`src/rtl/hw_alu_seq_pkg.sv`:
```
// Shared definitions for the registered ALU: opcodes, FSM encoding and the
// add/sub carry/overflow helper.
package hw_alu_pkg;

    localparam logic [2:0] OP_ADD = 3'd0;
    localparam logic [2:0] OP_SUB = 3'd1;
    localparam logic [2:0] OP_AND = 3'd2;
    localparam logic [2:0] OP_SHR = 3'd3;
    localparam logic [2:0] OP_OR  = 3'd4;
    localparam logic [2:0] OP_XOR = 3'd5;
    localparam logic [2:0] OP_ACC = 3'd6;
    localparam logic [2:0] OP_MUL = 3'd7;

    typedef enum logic [1:0] {
        S_IDLE = 2'd0,
        S_MUL  = 2'd1,
        S_HOLD = 2'd2
    } state_t;

    // Returns {carry_or_borrow, overflow}. For subtraction the adder sees ~b,
    // so the borrow is the inverted carry-out and b's sign is inverted.
    function automatic logic [1:0] addsub_flags(input logic a_msb, input logic b_msb,
                                                input logic r_msb, input logic cout,
                                                input logic is_sub);
        logic b_eff;
        b_eff = is_sub ? ~b_msb : b_msb;
        return {(is_sub ? ~cout : cout), ((a_msb == b_eff) && (r_msb != a_msb))};
    endfunction

endpackage

```
`src/rtl/hw_alu_seq_if.sv`:
```
// Command/result handshake bundle between a command source (master) and the ALU (slave).
interface hw_alu_seq_if #(parameter int WIDTH = 8);
    logic             in_valid;
    logic             in_ready;
    logic [2:0]       sel;
    logic [WIDTH-1:0] din0;
    logic [WIDTH-1:0] din1;
    logic             acc_clr;
    logic             out_valid;
    logic             out_ready;
    logic [WIDTH-1:0] dout;
    logic             flag_z;
    logic             flag_c;
    logic             flag_v;

    modport master (
        output in_valid, sel, din0, din1, acc_clr, out_ready,
        input  in_ready, out_valid, dout, flag_z, flag_c, flag_v
    );

    modport slave (
        input  in_valid, sel, din0, din1, acc_clr, out_ready,
        output in_ready, out_valid, dout, flag_z, flag_c, flag_v
    );
endinterface

```
`src/rtl/hw_alu_seq_mul.sv`:
```
// Iterative shift-add multiplier: one multiplier bit per cycle, WIDTH bits total,
// with bit 0 folded into the start cycle so done pulses WIDTH-1 cycles after start.
module hw_alu_mul #(
    parameter int WIDTH = 8
) (
    input  logic                 clk,
    input  logic                 rst,
    input  logic                 start,
    input  logic [WIDTH-1:0]     a,
    input  logic [WIDTH-1:0]     b,
    output logic                 busy,
    output logic                 done,
    output logic [2*WIDTH-1:0]   prod
);
    localparam int CW = $clog2(WIDTH + 1);

    logic [2*WIDTH-1:0] mcand;
    logic [WIDTH-1:0]   mplier;
    logic [CW-1:0]      cnt;

    always_ff @(posedge clk) begin
        if (rst) begin
            prod   <= '0;
            mcand  <= '0;
            mplier <= '0;
            cnt    <= '0;
            busy   <= 1'b0;
            done   <= 1'b0;
        end else begin
            done <= 1'b0;
            if (start) begin
                prod   <= b[0] ? {{WIDTH{1'b0}}, a} : '0;
                mcand  <= {{WIDTH{1'b0}}, a} << 1;
                mplier <= b >> 1;
                cnt    <= CW'(WIDTH - 1);
                busy   <= 1'b1;
            end else if (busy) begin
                if (mplier[0]) prod <= prod + mcand;
                mcand  <= mcand << 1;
                mplier <= mplier >> 1;
                cnt    <= cnt - 1'b1;
                if (cnt == CW'(1)) begin
                    busy <= 1'b0;
                    done <= 1'b1;
                end
            end
        end
    end
endmodule

```
`src/rtl/hw_alu_seq.sv`:
```
// Registered ALU with valid/ready handshakes, accumulator, status flags and an
// iterative multiplier behind a three-state handshake FSM.
module hw_alu_seq
    import hw_alu_pkg::*;
#(
    parameter int WIDTH = 8
) (
    input  logic         clk,
    input  logic         rst,
    hw_alu_seq_if.slave  bus
);
    state_t             state;
    logic [WIDTH-1:0]   acc;
    logic [WIDTH-1:0]   acc_base;
    logic [WIDTH-1:0]   dout_r;
    logic               z_r, c_r, v_r, out_valid_r;
    logic [WIDTH-1:0]   res;
    logic               res_c, res_v;
    logic [WIDTH:0]     sum_add, sum_sub, sum_acc;
    logic               accept, mul_start, mul_busy, mul_done;
    logic [2*WIDTH-1:0] mul_prod;

    assign bus.in_ready  = (state == S_IDLE) || ((state == S_HOLD) && bus.out_ready);
    assign accept        = bus.in_valid && bus.in_ready;
    assign mul_start     = accept && (bus.sel == OP_MUL) && !mul_busy;
    assign bus.out_valid = out_valid_r;
    assign bus.dout      = dout_r;
    assign bus.flag_z    = z_r;
    assign bus.flag_c    = c_r;
    assign bus.flag_v    = v_r;

    hw_alu_mul #(.WIDTH(WIDTH)) u_mul (
        .clk   (clk),
        .rst   (rst),
        .start (mul_start),
        .a     (bus.din0),
        .b     (bus.din1),
        .busy  (mul_busy),
        .done  (mul_done),
        .prod  (mul_prod)
    );

    // A clear coinciding with an ACC makes the old accumulator read as zero.
    always_comb begin
        acc_base = bus.acc_clr ? '0 : acc;
        sum_add  = {1'b0, bus.din0} + {1'b0, bus.din1};
        sum_sub  = {1'b0, bus.din0} + {1'b0, ~bus.din1} + (WIDTH+1)'(1);
        sum_acc  = {1'b0, acc_base} + {1'b0, bus.din0};
        res      = '0;
        res_c    = 1'b0;
        res_v    = 1'b0;
        case (bus.sel)
            OP_ADD: begin
                res = sum_add[WIDTH-1:0];
                {res_c, res_v} = addsub_flags(bus.din0[WIDTH-1], bus.din1[WIDTH-1],
                                              sum_add[WIDTH-1], sum_add[WIDTH], 1'b0);
            end
            OP_SUB: begin
                res = sum_sub[WIDTH-1:0];
                {res_c, res_v} = addsub_flags(bus.din0[WIDTH-1], bus.din1[WIDTH-1],
                                              sum_sub[WIDTH-1], sum_sub[WIDTH], 1'b1);
            end
            OP_AND: res = bus.din0 & bus.din1;
            OP_SHR: res = {1'b0, bus.din0[WIDTH-1:1]};
            OP_OR:  res = bus.din0 | bus.din1;
            OP_XOR: res = bus.din0 ^ bus.din1;
            OP_ACC: begin
                res = sum_acc[WIDTH-1:0];
                {res_c, res_v} = addsub_flags(acc_base[WIDTH-1], bus.din0[WIDTH-1],
                                              sum_acc[WIDTH-1], sum_acc[WIDTH], 1'b0);
            end
            default: res = '0;
        endcase
    end

    always_ff @(posedge clk) begin
        if (rst) begin
            state       <= S_IDLE;
            acc         <= '0;
            dout_r      <= '0;
            z_r         <= 1'b0;
            c_r         <= 1'b0;
            v_r         <= 1'b0;
            out_valid_r <= 1'b0;
        end else begin
            if (accept && (bus.sel == OP_ACC)) acc <= res;
            else if (bus.acc_clr)               acc <= '0;

            case (state)
                S_IDLE, S_HOLD: begin
                    if (accept) begin
                        if (bus.sel == OP_MUL) begin
                            state       <= S_MUL;
                            out_valid_r <= 1'b0;
                        end else begin
                            state       <= S_HOLD;
                            out_valid_r <= 1'b1;
                            dout_r      <= res;
                            z_r         <= (res == '0);
                            c_r         <= res_c;
                            v_r         <= res_v;
                        end
                    end else if ((state == S_HOLD) && bus.out_ready) begin
                        state       <= S_IDLE;
                        out_valid_r <= 1'b0;
                    end
                end
                S_MUL: begin
                    if (mul_done) begin
                        state       <= S_HOLD;
                        out_valid_r <= 1'b1;
                        dout_r      <= mul_prod[WIDTH-1:0];
                        z_r         <= (mul_prod[WIDTH-1:0] == '0);
                        c_r         <= |mul_prod[2*WIDTH-1:WIDTH];
                        v_r         <= 1'b0;
                    end
                end
                default: begin
                    state       <= S_IDLE;
                    out_valid_r <= 1'b0;
                end
            endcase
        end
    end
endmodule
```
`src/flat_wrapper.sv`:
```
// flat-port wrapper written by rule: the top's interface ports become plain ports
module hw_alu_seq_flat import hw_alu_pkg::*;
#(
    parameter int WIDTH = 8
)
  (clk, rst, bus_in_valid, bus_sel, bus_din0, bus_din1, bus_acc_clr, bus_out_ready, bus_in_ready, bus_out_valid, bus_dout, bus_flag_z, bus_flag_c, bus_flag_v);
  hw_alu_seq_if #(.WIDTH(WIDTH)) bus_i ();
  input  logic clk;
  input  logic rst;
  input wire logic [$bits(bus_i.in_valid)-1:0] bus_in_valid;
  input wire logic [$bits(bus_i.sel)-1:0] bus_sel;
  input wire logic [$bits(bus_i.din0)-1:0] bus_din0;
  input wire logic [$bits(bus_i.din1)-1:0] bus_din1;
  input wire logic [$bits(bus_i.acc_clr)-1:0] bus_acc_clr;
  input wire logic [$bits(bus_i.out_ready)-1:0] bus_out_ready;
  output wire logic [$bits(bus_i.in_ready)-1:0] bus_in_ready;
  output wire logic [$bits(bus_i.out_valid)-1:0] bus_out_valid;
  output wire logic [$bits(bus_i.dout)-1:0] bus_dout;
  output wire logic [$bits(bus_i.flag_z)-1:0] bus_flag_z;
  output wire logic [$bits(bus_i.flag_c)-1:0] bus_flag_c;
  output wire logic [$bits(bus_i.flag_v)-1:0] bus_flag_v;
  assign bus_i.in_valid = bus_in_valid;
  assign bus_i.sel = bus_sel;
  assign bus_i.din0 = bus_din0;
  assign bus_i.din1 = bus_din1;
  assign bus_i.acc_clr = bus_acc_clr;
  assign bus_i.out_ready = bus_out_ready;
  assign bus_in_ready = bus_i.in_ready;
  assign bus_out_valid = bus_i.out_valid;
  assign bus_dout = bus_i.dout;
  assign bus_flag_z = bus_i.flag_z;
  assign bus_flag_c = bus_i.flag_c;
  assign bus_flag_v = bus_i.flag_v;
  hw_alu_seq #(.WIDTH(WIDTH)) u_core (.clk(clk), .rst(rst), .bus(bus_i));
endmodule
```
`config.mk`:
```
export PLATFORM = asap7
export DESIGN_NAME = hw_alu_seq_flat
export DESIGN_NICKNAME = d
export VERILOG_FILES = /design/src/rtl/hw_alu_seq_pkg.sv /design/src/rtl/hw_alu_seq_if.sv /design/src/rtl/hw_alu_seq_mul.sv /design/src/rtl/hw_alu_seq.sv /design/src/flat_wrapper.sv
export SDC_FILE = /design/constraint.sdc
export NUM_CORES = 1
export LEC_CHECK = 0
export ABC_AREA = 1
export BUFFER_PORTS_ARGS = -buffer_cell BUFx2_ASAP7_75t_R
export CORE_MARGIN = 0.75
export CORE_UTILIZATION = 25
export CORNER = BC
export CTS_CLUSTER_DIAMETER = 25
export DETAILED_ROUTE_END_ITERATION = 7
export PLACE_DENSITY_LB_ADDON = 0.05
export SLEW_MARGIN = 5
export SYNTH_ARGS = -nofsm -noshare
export SYNTH_HDL_FRONTEND = slang
export SYNTH_SLANG_ARGS = --single-unit
```
`constraint.sdc`:
```
# times in ps, capacitances in fF
create_clock -name clk -period 330 [get_ports clk]
set_input_delay 16.5 -clock clk [delete_from_list [all_inputs] [get_ports clk]]
set_output_delay 16.5 -clock clk [all_outputs]
set_load 2 [all_outputs]
```
Word level (Yosys, flattened, before mapping)
Index checks and enable logic that the tools add are counted.

Bits in writable memories: 0. Latch bits: 0. Logic and storage cells: 117. Memory bits (read-only): 0. Memories: 0. Register bits after elaboration: 66. Output and inout port bits: 13.

Multiplexer cells: 45. Shifts and indexed selects: 0. Reduce and logical (&&, ||, !) cells: 24. Order comparisons: 0. $add $sub $neg: 6. Equality and inequality tests: 20. Bitwise operators: 7. Multipliers: 0. Divide/modulo/power cells: 0.

Operators with widths (number): one-hot mux 8 bit (7 select lines) (1); 2-to-1 mux 16 bit (3); 2-to-1 mux 8 bit (6); adder 8 x 8 -> 9 bit (3); 2-to-1 mux 9 bit (2); 2-to-1 mux 1 bit (17); adder 16 bit (1); zero test 8 bit (2); one-hot mux 8 bit (2 select lines) (1); 2-to-1 mux 7 bit (2); == test 3 bit, second input constant (4); adder 9 x 1 -> 9 bit, second input constant (1); bitwise AND 8 bit (1); logical AND 1 bit (8); 2-to-1 mux 2 bit (4); NOT 8 bit (1); bitwise OR 8 bit (1); one-hot mux 1 bit (2 select lines) (4); OR reduction 8 bit (1); XOR 8 bit (1); == test 3 x 2 -> 1 bit, second input constant (2); 2-to-1 mux 3 bit (2); one-hot mux 1 bit (3 select lines) (2); nonzero test 2 bit (3); other kinds (20) (29).

Logic depth before layout (Yosys ltp)
Gate-level depths: netlist of the first run.

Word-level depth: 9. Depth in mapped cells: 16. Depth with buffers taken out: 15.

Hierarchy
Synthesis of the first run repeated with hierarchy kept, for this count alone.

Cells, all modules: 779. Area, all modules: 88.311 um2.

Modules (own cells, without submodules): hw_alu_mul (instances 1, area each 45.169 um2, cells each 385, sequential area each 12.830 um2); hw_alu_seq (instances 1, area each 43.142 um2, cells each 394, sequential area each 6.124 um2).

Worst setup path before layout of the first run
OpenSTA, ideal clock, no wires.

Kind: in2reg. Start: input port bus_din1[0]. End: register u_core.z_r, in the netlist u_core.bus.flag_z. Required time: 314.6 ps. Path slack: 70.5 ps. Path buffers: 1. Cell stages on the path: 15. Library setup time: 15.4 ps. Arrival time: 244.1 ps. Path through: BUFx2 -> INVx1 -> NOR2x1 -> FAx1 -> INVx1 -> FAx1 -> INVx1 -> XOR2x2 -> NAND2x1 -> AND3x1 -> AND3x1 -> NAND2x1 -> NOR2x1 -> NAND2x1 -> AOI21x1.

Word-level cells in the longest chain between the ends: 8.

Ends and longest elaborated chain: start, declared (RTL line flat_wrapper.sv:13) `input wire logic [$bits(bus_i.din1)-1:0] bus_din1;`; NOT 8 bit (RTL line hw_alu_seq.sv:47) `sum_sub = {1'b0, bus.din0} + {1'b0, ~bus.din1} + (WIDTH+1)'(1);`; adder 8 x 8 -> 9 bit (RTL line hw_alu_seq.sv:47); adder 9 x 1 -> 9 bit (RTL line hw_alu_seq.sv:47); one-hot mux 8 bit (7 select lines) (*) (RTL line hw_alu_seq.sv:52) `case (bus.sel)`; zero test 8 bit (*) (RTL line hw_alu_seq.sv:99) `z_r <= (res == '0);`; 2-to-1 mux 1 bit (*) (RTL line hw_alu_seq.sv:92) `if (bus.sel == OP_MUL) begin`; 2-to-1 mux 1 bit (*) (RTL line hw_alu_seq.sv:91) `if (accept) begin`; one-hot mux 1 bit (2 select lines) (*) (RTL line hw_alu_seq.sv:89) `case (state)`; end signal, assigned (RTL line hw_alu_seq.sv:99); end signal, assigned (RTL line hw_alu_seq.sv:113) `z_r <= (mul_prod[WIDTH-1:0] == '0);`; end, declared (RTL line hw_alu_seq.sv:16) `logic z_r, c_r, v_r, out_valid_r;`.

Mark *: on every way between the ends. The rest lies on a longest branch, timed or not. The select of a mux whose other input is x is not followed. A chain may end at the register's enable or synchronous reset.

Final worst setup path of the first run
Start: register u_core.acc[0]. End: register u_core.z_r, in the netlist u_core.bus.flag_z.

Word-level cells in the longest chain between the ends: 7.

Ends and longest elaborated chain: start, declared (RTL line hw_alu_seq.sv:13) `logic [WIDTH-1:0] acc;`; start signal, assigned (RTL line hw_alu_seq.sv:86) `if (accept && (bus.sel == OP_ACC)) acc <= res;`; 2-to-1 mux 8 bit; adder 8 x 8 -> 9 bit (RTL line hw_alu_seq.sv:48) `sum_acc = {1'b0, acc_base} + {1'b0, bus.din0};`; one-hot mux 8 bit (7 select lines) (RTL line hw_alu_seq.sv:52); zero test 8 bit (RTL line hw_alu_seq.sv:99); 2-to-1 mux 1 bit (RTL line hw_alu_seq.sv:92); 2-to-1 mux 1 bit (RTL line hw_alu_seq.sv:91); one-hot mux 1 bit (2 select lines) (RTL line hw_alu_seq.sv:89).

No other way between the ends. The select of a mux whose other input is x is not followed.

==> impl_metrics.yaml, run 1 <==
drt:
  m2_length_um: 1053
  viasPerCell: 6.598
  drt_iter0_drc: 78
  ant_nets: 0
  wl_per_cell_um: 2.397
  drt_wl_total_um: 2244
  drt_pass1_iterations: 4
  num_vias: 6176
  m3WireLength_um: 1037
  wl_m4_um: 119
  drc_errors: 0
timing:
  setup_viol: 0
  fin_ws_ps: 71.39
  relSlewSlack_pct: 58.83
  hold_violations: 0
  max_freq_ghz: 3.867
  fin_setup_tns_ps: 0
  post-route-period-util_pct: 78.37
  finalCriticalPeriod_ps: 258.6
  fin_skew_ps: 3.681
  worstMarginPinSlew_ps: 131.7
  rsz0062_at_grt: "false"
  report.final.slew_viol_count: 0
synthesis:
  synth_top_area_cell: "DFFHQNx1"
  postSynthAreaPerCell_sq_um: 0.1128
  ys_seq_elements: 65
  ys_seq_area_share_pct: 21.94
  yosys-top-cells-area: "DFFHQNx1 22%, AOI21x1 8.9%, NAND2x1 8.3%"
  syn-instance-count: 766
  synth_top_area_share_pct: 21.94
  ys_types: 42
  yosysWarningCount: 1
  synthesis.area_sq_um: 86.39
  syn-num-nets: 795
cts:
  cts.sinks: 65
  cts_buffer_depth: 2
  clock_latency_ps: 50
  cts_tree: "done"
  path_clk_slew_ps: 18
  numCtsBuffers: 9
  cts_root_buf: "BUFx4"
  htree_levels: 3
  cts_resized: 0
floorplan:
  fp-row-count: 68
  start_util_pct: 25.33
  die_h_um: 20.09
  io-pin-count: 37
  die_width_um: 20.09
  die_area_sq_um: 403.5
  core_area_sq_um: 341.1
setup_path:
  crit_path_end_kind: "flop"
  cp.arrival_ps: 306
  start_kind: "flop"
  critical_path_class: "flop to flop"
  worst-path-max-fanout: 3
  required_ps: 378
global_routing:
  grt_max_degree: 26
  grt_pass1_vias: 5814
  grt_use_total_pct: 6.903
  grt_pass1_wl_um: 3377
  grt-ovfl-total: 0
placed_design:
  pre_cts_slack_ps: 46.20
  post-dp-hpwl_um: 1811
  place_area_sq_um: 90.53
  gp_congestion: 0.5445
  portBuffers: 36
power:
  p_total_mw: 0.8482
  p_per_area_nw_per_um2: 9066
  leakage_nw: 61.07
  peakVddDrop_mv: 2.457
worst_hold_path:
  hold_path_class: "input port to flop"
final_layout:
  stdcell_area_sq_um: 93.56
  fill_cells: 1647
  drive_gt1_share_pct: 30.13
  nets: 824
  diodes: 0
  syn2layout_area_growth_pct: 8.304
  utilization_pct: 27.43
outcome:
  status: "finished clean"
job:
  maxCapViolations: 0
[cell usage in the layout (no fill, tap or decap), types with 4 or more instances in the layout]
cell,n
OA21x2,35
AND3x1,21
OR2x2,5
NAND3x1,5
OAI22x1,4
AO22x1,14
OAI21x1,48
NOR3x1,4
INVx1,113
AOI21x1,66
NAND2x1,82
BUFx2,44
NOR2x2,9
NAND2x2,11
AOI22x1,8
AO32x1,4
AND2x2,54
XOR2x2,23
FAx1,5
OA211x2,8
DFFHQNx1,65
BUFx3,8
AO21x1,45
NOR2x1,65
MAJx2,4
INVx2,12
BUFx4,9
OA22x2,6
[power breakdown]
part / leakage [nW] / internal, mW / switching (mW)
registers: 10.7 / 0.309 / 0.00637
logic: 48.2 / 0.0802 / 0.132
clock network: 2.23 / 0.198 / 0.122
total: 61.1 / 0.587 / 0.261
[sequential cells by signal, summed over array words and instances (netlist names)]
register / cells
u_core.acc: 8
u_core.bus.dout: 8
u_core.bus.flag_c: 1
u_core.bus.flag_v: 1
u_core.bus.flag_z: 1
u_core.bus.out_valid: 1
u_core.state: 1
u_core.u_mul.busy: 1
u_core.u_mul.cnt: 4
u_core.u_mul.done: 1
u_core.u_mul.mcand: 15
u_core.u_mul.mplier: 7
u_core.u_mul.prod: 16
[cell families (layout without fill, tap and decap cells)]
logic type | Yosys count | in the layout | share of synthesized area, %
DFF | 65 | 65 | 21.94
adders and majority gates | 9 | 9 | 1.789
buffers and inverters | 160 | 194 | 10.38
AOI/OAI and AO/OA | 243 | 243 | 31.92
and+or+nand+nor | 264 | 264 | 29.33
xor gates and xnor gates | 25 | 25 | 4.641
[per-stage QoR]
step	hold slack, ps	cells
6_report	3.851	936
5_1_grt	0.3591	936
4_1_cts	0.9419	936
3_5_place_dp	46.03	913
3_3_place_gp	46.01	913
2_1_floorplan	23.14	766
[Yosys cell counts (all sizes together)]
cell	number
AOI221	2
AO221	1
OR4	1
OA22	6
OAI21	48
AOI22	8
AOI21	66
XNOR2	2
AND3	21
NOR2	74
NAND3	6
AND5	1
AND4	2
FA	5
OR2	5
NAND2	93
OA21	35
INV	127
OAI22	4
AO32	4
AO21	45
MAJ	4
NOR3	4
AOI211	2
DFFHQN	65
OA211	8
XOR2	23
AND2	56
OR5	1
AO22	14
BUF	33
[area by class of cell]
cell class / count / area, sq um / area share (%)
Multi-Input combinational cell: 541 / 58.47 / 62.49
Sequential cell: 65 / 18.95 / 20.26
Inverter: 127 / 5.817 / 6.218
Tap cell: 136 / 3.966 / 4.239
Timing Repair Buffer: 51 / 3.835 / 4.098
Clock buffer: 15 / 2.449 / 2.618
Clock inverter: 1 / 0.07290 / 0.07792
[timing repair]
item / CTS / global route
hold buffers: 7 / 0
hold endpoints to repair: 7 / 0
setup buffers: 0 / 0
[path summary, 6_finish.rpt]
check / slack (ps) / cells past startpoint / end / start
worst max-delay path: 71 / 15 / u_core.bus.flag_z$_SDFFE_PP0P_ / u_core.acc[0]$_SDFF_PP0_
worst min register to register: 46 / 2 / u_core.bus.dout[0]$_SDFFE_PP0P_ / u_core.bus.dout[0]$_SDFFE_PP0P_
worst min-delay path: 4 / 3 / u_core.u_mul.mcand[1]$_SDFFE_PP0P_ / bus_din0[0]
worst max register to register: 71 / 15 / u_core.bus.flag_z$_SDFFE_PP0P_ / u_core.acc[0]$_SDFF_PP0_
[worst max-delay path, stage by stage (launching register included)]
cell and delay (ps):
DFFHQNx1 43, NOR2x2 14, NAND2x1 15, MAJx2 25, INVx1 10, FAx1 30
INVx1 12, AOI22x1 11, NAND2x1 15, NOR2x1 17, NAND2x1 13, NOR2x1 10
NAND2x1 10, NOR2x1 11, NAND2x1 11, AOI21x1 7
[routing by layer]
layer	share of wire, %	up-vias	global-route usage [%]
M7	0	-	0
M6	0	0	0
M5	1.5	0	1.448
M4	5.3	25	1.898
M3	46	178	13.06
M2	47	3439	17.21
M1	-	2534	-
Note: power is estimated with default switching activity, not from simulation.
==> inputs of run 2 (changes only) <==
clock period = 240 ps   (was 330 ps; I/O delays follow)
==> run 2 against run 1 <==
Worst hold slack worse by 2.2 ps. Wire length rose by 1.8%. Non-clock buffer count rose by 49. Die area stayed put. Worst setup slack got worse by 61 ps. Register-to-register slack worse by 61 ps. Clock skew fell by 0.79 ps. Clock power rose by 23%. Sequential share of layout area down 0.87 points. Via count increased by 5.0%. Sequential cell count is the same. Largest cell class unchanged. Largest power group is now registers.
==> impl_metrics.yaml, run 2 (synthesis gave the netlist of run 1 again) <==
final_layout:
  fill_cells: 1694
  final_cell_mix: "111 x INVx1, 81 x NAND2x1, 66 x AOI21x1"
  multi_input_area_sq_um: 58.60
  diodes: 0
  area.sequential_sq_um: 18.95
  utilization_pct: 28.66
  largestRegisters: "u_core.u_mul.prod x16, u_core.u_mul.mcand x15"
  layout_commonest_cell: "INVx1"
  largest_register_ffs: 16
  syn2layout_area_growth_pct: 13.17
  nets: 873
  drive_gt1_share_pct: 34.75
  regMostFlops: "u_core.u_mul.prod"
power:
  p_per_area_nw_per_um2: 11700
  p_total_mw: 1.144
  peakVddDrop_mv: 3.647
  leakage_nw: 65.51
cts:
  numCtsBuffers: 9
  cts_resized: 0
  htree_levels: 3
  cts_tree: "done"
  path_clk_slew_ps: 18
  cts.sinks: 65
  clock_latency_ps: 49
  cts_setup_buffers: 0
  cts_root_buf: "BUFx4"
  cts_buffer_depth: 2
floorplan:
  core_area_sq_um: 341.1
  io-pin-count: 37
  die_area_sq_um: 403.5
  start_util_pct: 25.33
  die_h_um: 20.09
  die_width_um: 20.09
  fp-row-count: 68
timing:
  worstMarginPinSlew_ps: 77.10
  max_freq_ghz: 4.362
  hold_violations: 0
  setup_viol: 0
  post-route-period-util_pct: 95.51
  hold_slack_ps: 1.613
  fin_setup_tns_ps: 0
  report.final.slew_viol_count: 0
  fin_skew_ps: 2.893
  finalCriticalPeriod_ps: 229.2
  relSlewSlack_pct: 75.91
  rsz0062_at_grt: "false"
global_routing:
  grt_pass1_wl_um: 3458
  grt-ovfl-total: 0
  grt_max_degree: 34
  grt_use_total_pct: 6.972
  grt_pass1_vias: 6039
placed_design:
  portBuffers: 36
  gp_congestion: 0.5581
  post-dp-hpwl_um: 1902
job:
  maxCapViolations: 0
drt:
  num_vias: 6485
  ant_nets: 0
  drt_pass1_iterations: 4
  drc_errors: 0
  drt_iter0_drc: 95
  drt_wl_total_um: 2284
  wl_per_cell_um: 2.319
  viasPerCell: 6.584
outcome:
  status: "finished clean"
setup_path:
  critical_path_class: "flop to flop"
  r2r-start: "u_core.acc[0]$_SDFF_PP0_"
  crit_start: "u_core.acc[0]$_SDFF_PP0_"
  worst-path-max-fanout: 5
  required_ps: 287
  cp.arrival_ps: 276
  start_kind: "flop"
  crit_path_end_kind: "flop"
  r2r_slack_ps: 11
worst_hold_path:
  hold_path_class: "input port to flop"
  hp-start: "bus_din0[1]"
[run 2: cell count changes in the layout (fill, tap and decap cells not counted), moves of 2 or more]
cell    previous run  this run
BUFx2             44        48
BUFx3              8        50
BUFx6f             0         2
INVx1            113       111
[run 2: critical path, cell delays in order, from the launching register on]
cell and delay (ps):
DFFHQNx1 43, NOR2x2 13, NAND2x2 7, MAJx2 21, INVx2 7, FAx1 12, INVx1 25, AOI21x1 16
AND2x2 19, OAI21x1 12, NOR2x2 12, NAND2x1 12, NOR2x1 9, NAND2x1 11, AOI21x1 7
[run 2: timing repair]
| item | CTS | global route |
|---|---|---|
| endpoints found under the setup margin | 0 | 1 |
| hold buffers | 10 | 2 |
| hold endpoints to repair | 14 | 2 |
[run 2: per-stage QoR]
step	cell area [sq um]	setup slack, ps	instances
2_1_floorplan	86.68	0.3213	766
3_3_place_gp	94.68	2.208	957
3_5_place_dp	94.68	1.699	957
4_1_cts	97.61	8.573	983
5_1_grt	97.76	0.4585	985
6_report	97.76	10.77	985
[run 2: area by class of cell]
class / instances / area share [%]
Clock buffer: 14 / 2.103
Clock inverter: 2 / 0.1491
Inverter: 127 / 6.010
Multi-Input combinational cell: 541 / 59.94
Sequential cell: 65 / 19.39
Tap cell: 136 / 4.057
Timing Repair Buffer: 100 / 8.352
[run 2: where the power goes]
| group | internal [mW] | switching, mW | leakage [nW] |
|---|---|---|---|
| registers | 0.424 | 0.00770 | 10.7 |
| clock network | 0.224 | 0.170 | 1.87 |
| logic | 0.128 | 0.189 | 53.0 |
[run 2: worst paths after layout]
path / to / depth (start not counted)
hold reg to reg: u_core.bus.dout[0]$_SDFFE_PP0P_ / 2
setup / recovery: u_core.bus.flag_z$_SDFFE_PP0P_ / 14
hold / removal: u_core.u_mul.mcand[2]$_SDFFE_PP0P_ / 4
setup reg to reg: u_core.bus.flag_z$_SDFFE_PP0P_ / 14
[run 2: per-layer routing]
metal  vias up  track usage, %  routed length [um]
M1        2632               -                   -
M3         200           13.18                1039
M7           -               0                   0
M2        3630           18.15                1113
M6           0               0                   0
M5           0          0.6790                  18
M4          23           1.850                 112
==> inputs of run 3 (changes only) <==
SYNTH_HIERARCHICAL = 1   (was default)
SYNTH_MINIMUM_KEEP_SIZE = 0   (was default)
==> run 3 against run 2 <==
Wire length grew 7.0%. Global-route usage increased by 0.46 points. Count of clock-buffer cells in the layout is 1 lower. Design area up 3.8%. Sequential share of layout area decreased by 0.72 points. First-iteration DRC count fell by 14%. Synthesized cell count grew 1.7%. Total power fell by 1.3%. Clock power fell by 8.1%. Die area increased by 2.1%. Worst setup slack gained 3.8 ps. Fmax up 1.7%.
==> impl_metrics.yaml, run 3 <==
power:
  power.share.clock_pct: 32.1
  p_sw_share_pct: 32.80
  p_int_mw: 0.7586
  comb_power_share_pct: 29.3
  p_total_mw: 1.129
  p_sw_mw: 0.3704
  leakage_nw: 67.08
  p_seq_share_pct: 38.6
  p_per_area_nw_per_um2: 11120
  peakVddDrop_mv: 2.667
drt:
  drt_wl_total_um: 2444
  wl_per_cell_um: 2.403
  m3WireLength_um: 1246
  top_layer_used: "M5"
  drt_iter0_drc: 82
  ant_nets: 0
  num_vias: 6590
  drc_errors: 0
  drt_pass1_iterations: 4
  viasPerCell: 6.480
  wl_m4_um: 101
  m2_length_um: 1056
final_layout:
  nets: 906
  largest_register_ffs: 16
  layout_commonest_cell: "INVx1"
  largestRegisters: "u_core/u_mul/prod x16, u_core/u_mul/mcand x15"
  drive_gt1_share_pct: 32.54
  fill_cells: 1726
  diodes: 0
  final_cell_mix: "118 x INVx1, 103 x NAND2x1, 70 x NOR2x1"
  stdcell_area_sq_um: 101.5
  regMostFlops: "u_core/u_mul/prod"
  syn2layout_area_growth_pct: 14.94
floorplan:
  core_area_sq_um: 349.1
  io-pin-count: 37
  die_h_um: 20.29
  die_area_sq_um: 411.8
  fp-row-count: 69
  die_width_um: 20.29
  start_util_pct: 25.30
placed_design:
  place_area_sq_um: 98.85
  gp_congestion: 0.5431
  post-dp-hpwl_um: 2066
  portBuffers: 36
cts:
  cts_buffer_depth: 2
  cts.sinks: 65
  numCtsBuffers: 9
  path_clk_slew_ps: 18
  clock_latency_ps: 50
  cts_root_buf: "BUFx4"
  cts_tree: "done"
  htree_levels: 3
synthesis:
  syn-num-nets: 811
  synth_top_area_share_pct: 21.46
  ys_seq_elements: 65
  syn-instance-count: 779
  postSynthAreaPerCell_sq_um: 0.1134
  async_reset_ff_share_pct: 0
  ys_seq_area_share_pct: 21.46
  yosys-top-cells-area: "DFFHQNx1 21%, NAND2x1 10%, AOI21x1 8.6%"
  synthTopCellsByCount: "119 x INVx1, 104 x NAND2x1, 72 x NOR2x1"
  synth_top_area_cell: "DFFHQNx1"
  ys_types: 42
  yosys.cell_count.top_type: "INVx1"
  yosysWarningCount: 34
  synthesis.area_sq_um: 88.31
  ys.flop_type: "DFFHQNx1"
setup_path:
  cp_num_buf_inv: 2
  cpPeakStageDelay_ps: 44
  crit_start: "u_core/state[0]$_SDFFE_PP0P_"
  start_kind: "flop"
  critical_path_class: "flop to flop"
  required_ps: 276
  path_delay_family: "simple AND/OR/NAND/NOR gates"
  cp.arrival_ps: 262
  cpMostUsedCell: "AOI21x1"
  crit_slowest_cell: "DFFHQNx1"
  crit_path_end_kind: "flop"
  worst-path-max-fanout: 7
  crit_chain: "OA21x2 -> AND2x2 -> NAND2x2 -> NOR2x2 -> NOR2x1 -> AND2x4 -> INVx6 -> BUFx6f -> AOI21x1 -> NAND2x1 -> AOI21x1"
  r2r-start: "u_core/state[0]$_SDFFE_PP0P_"
timing:
  relSlewSlack_pct: 66.95
  rsz0062_at_grt: "false"
  hold_violations: 0
  finalCriticalPeriod_ps: 225.4
  fin_setup_tns_ps: 0
  post-route-period-util_pct: 93.93
  report.final.slew_viol_count: 0
  max_freq_ghz: 4.436
  setup_viol: 0
  fin_skew_ps: 3.731
  worstMarginPinSlew_ps: 105.8
worst_hold_path:
  hold_path_class: "input port to flop"
  hp-start: "bus_out_ready"
global_routing:
  grt-ovfl-total: 0
  grt_pass1_vias: 6443
  grt_pass1_wl_um: 3657
  grt_max_degree: 21
  grt_use_total_pct: 7.427
job:
  maxCapViolations: 0
outcome:
  status: "finished clean"
## run 3: cell types whose count changed after synthesis, moves of 5 or more
cell	previous run	this run
NOR2x2	9	16
XOR2x2	23	16
INVx1	113	119
BUFx3	10	2
AND3x1	21	11
AND2x2	54	30
NOR2x1	65	72
AO32x1	4	10
NAND2x1	82	104
AO22x1	14	8
OAI21x1	48	53
NAND3x1	5	13
AO21x1	45	40
OA22x2	6	1
## run 3: per-stage QoR
step	utilization [%]	hold slack (ps)	instances	setup slack, ps
final	29.08	3.782	1017	14.57
after global routing	29.08	1.550	1017	2.799
after CTS	29.02	0.3278	1016	3.244
after detailed placement	28.32	37.89	994	-36.47
after global placement	28.32	37.66	994	-34.48
after floorplan	-	16.59	779	1.110
## run 3: layout make-up
type,count,area (sq um),share of cell area [%]
clock buffer,13,1.779,1.752
tap,138,4.024,3.964
sequential,65,18.95,18.67
clock inverter,3,0.2187,0.2155
timing repair buffer,112,9.594,9.451
multi-input combinational,549,60.52,59.62
inverter,137,6.415,6.320
## run 3: logic make-up (layout without fill, tap and decap cells)
kind of cell             after synthesis  count (layout)  share of synthesized area, %
XOR/XNOR                              22              22                         3.995
adder cells (fa/ha/maj)                9               9                         1.998
AND/OR/NAND/NOR                      281             281                         31.67
AO/OA/AOI/OAI                        237             237                         30.46
flip-flops                            65              65                         21.46
buffers and inverters                165             265                         10.42
## run 3: final timing paths
| kind | slack, ps | end | cells after the start |
|---|---|---|---|
| hold / removal | 4 | u_core/state[1]$_SDFFE_PP0P_ | 5 |
| setup reg to reg | 15 | u_core/u_mul/prod[14]$_SDFFE_PP0P_ | 11 |
| setup / recovery | 15 | u_core/u_mul/prod[14]$_SDFFE_PP0P_ | 11 |
| hold reg to reg | 41 | u_core/u_mul/cnt[3]$_SDFFE_PP0P_ | 1 |
## run 3: metal layers
layer	vias up	global-route usage [%]
M6	0	0
M7	-	0
M1	2693	-
M5	0	1.483
M3	170	15.81
M2	3691	16.83
M4	36	1.671
## run 3: power groups by stage
stage | clock network, mW | logic (mW) | registers [mW]
3_5_place_dp | 0 | 0.331 | 0.452
4_1_cts | 0.369 | 0.334 | 0.436
5_1_grt | 0.384 | 0.348 | 0.437
6_report | 0.362 | 0.331 | 0.436
3_3_place_gp | 0 | 0.332 | 0.452
2_1_floorplan | 0 | 0.246 | 0.451
## run 3: what timing repair did
action / in CTS / in global routing
gates resized for setup: 1 / 2
setup endpoints to repair: 6 / 17
hold buffers: 6 / 0
setup buffers: 0 / 1
hold endpoints to repair: 10 / 0
pin swaps: 0 / 0
## run 3: tightest hold or removal path, delay by kind of cell
kind | cells | cell delay (ps)
compound gates | 1 | 15
buf+inv | 3 | 28
simple gates | 1 | 10
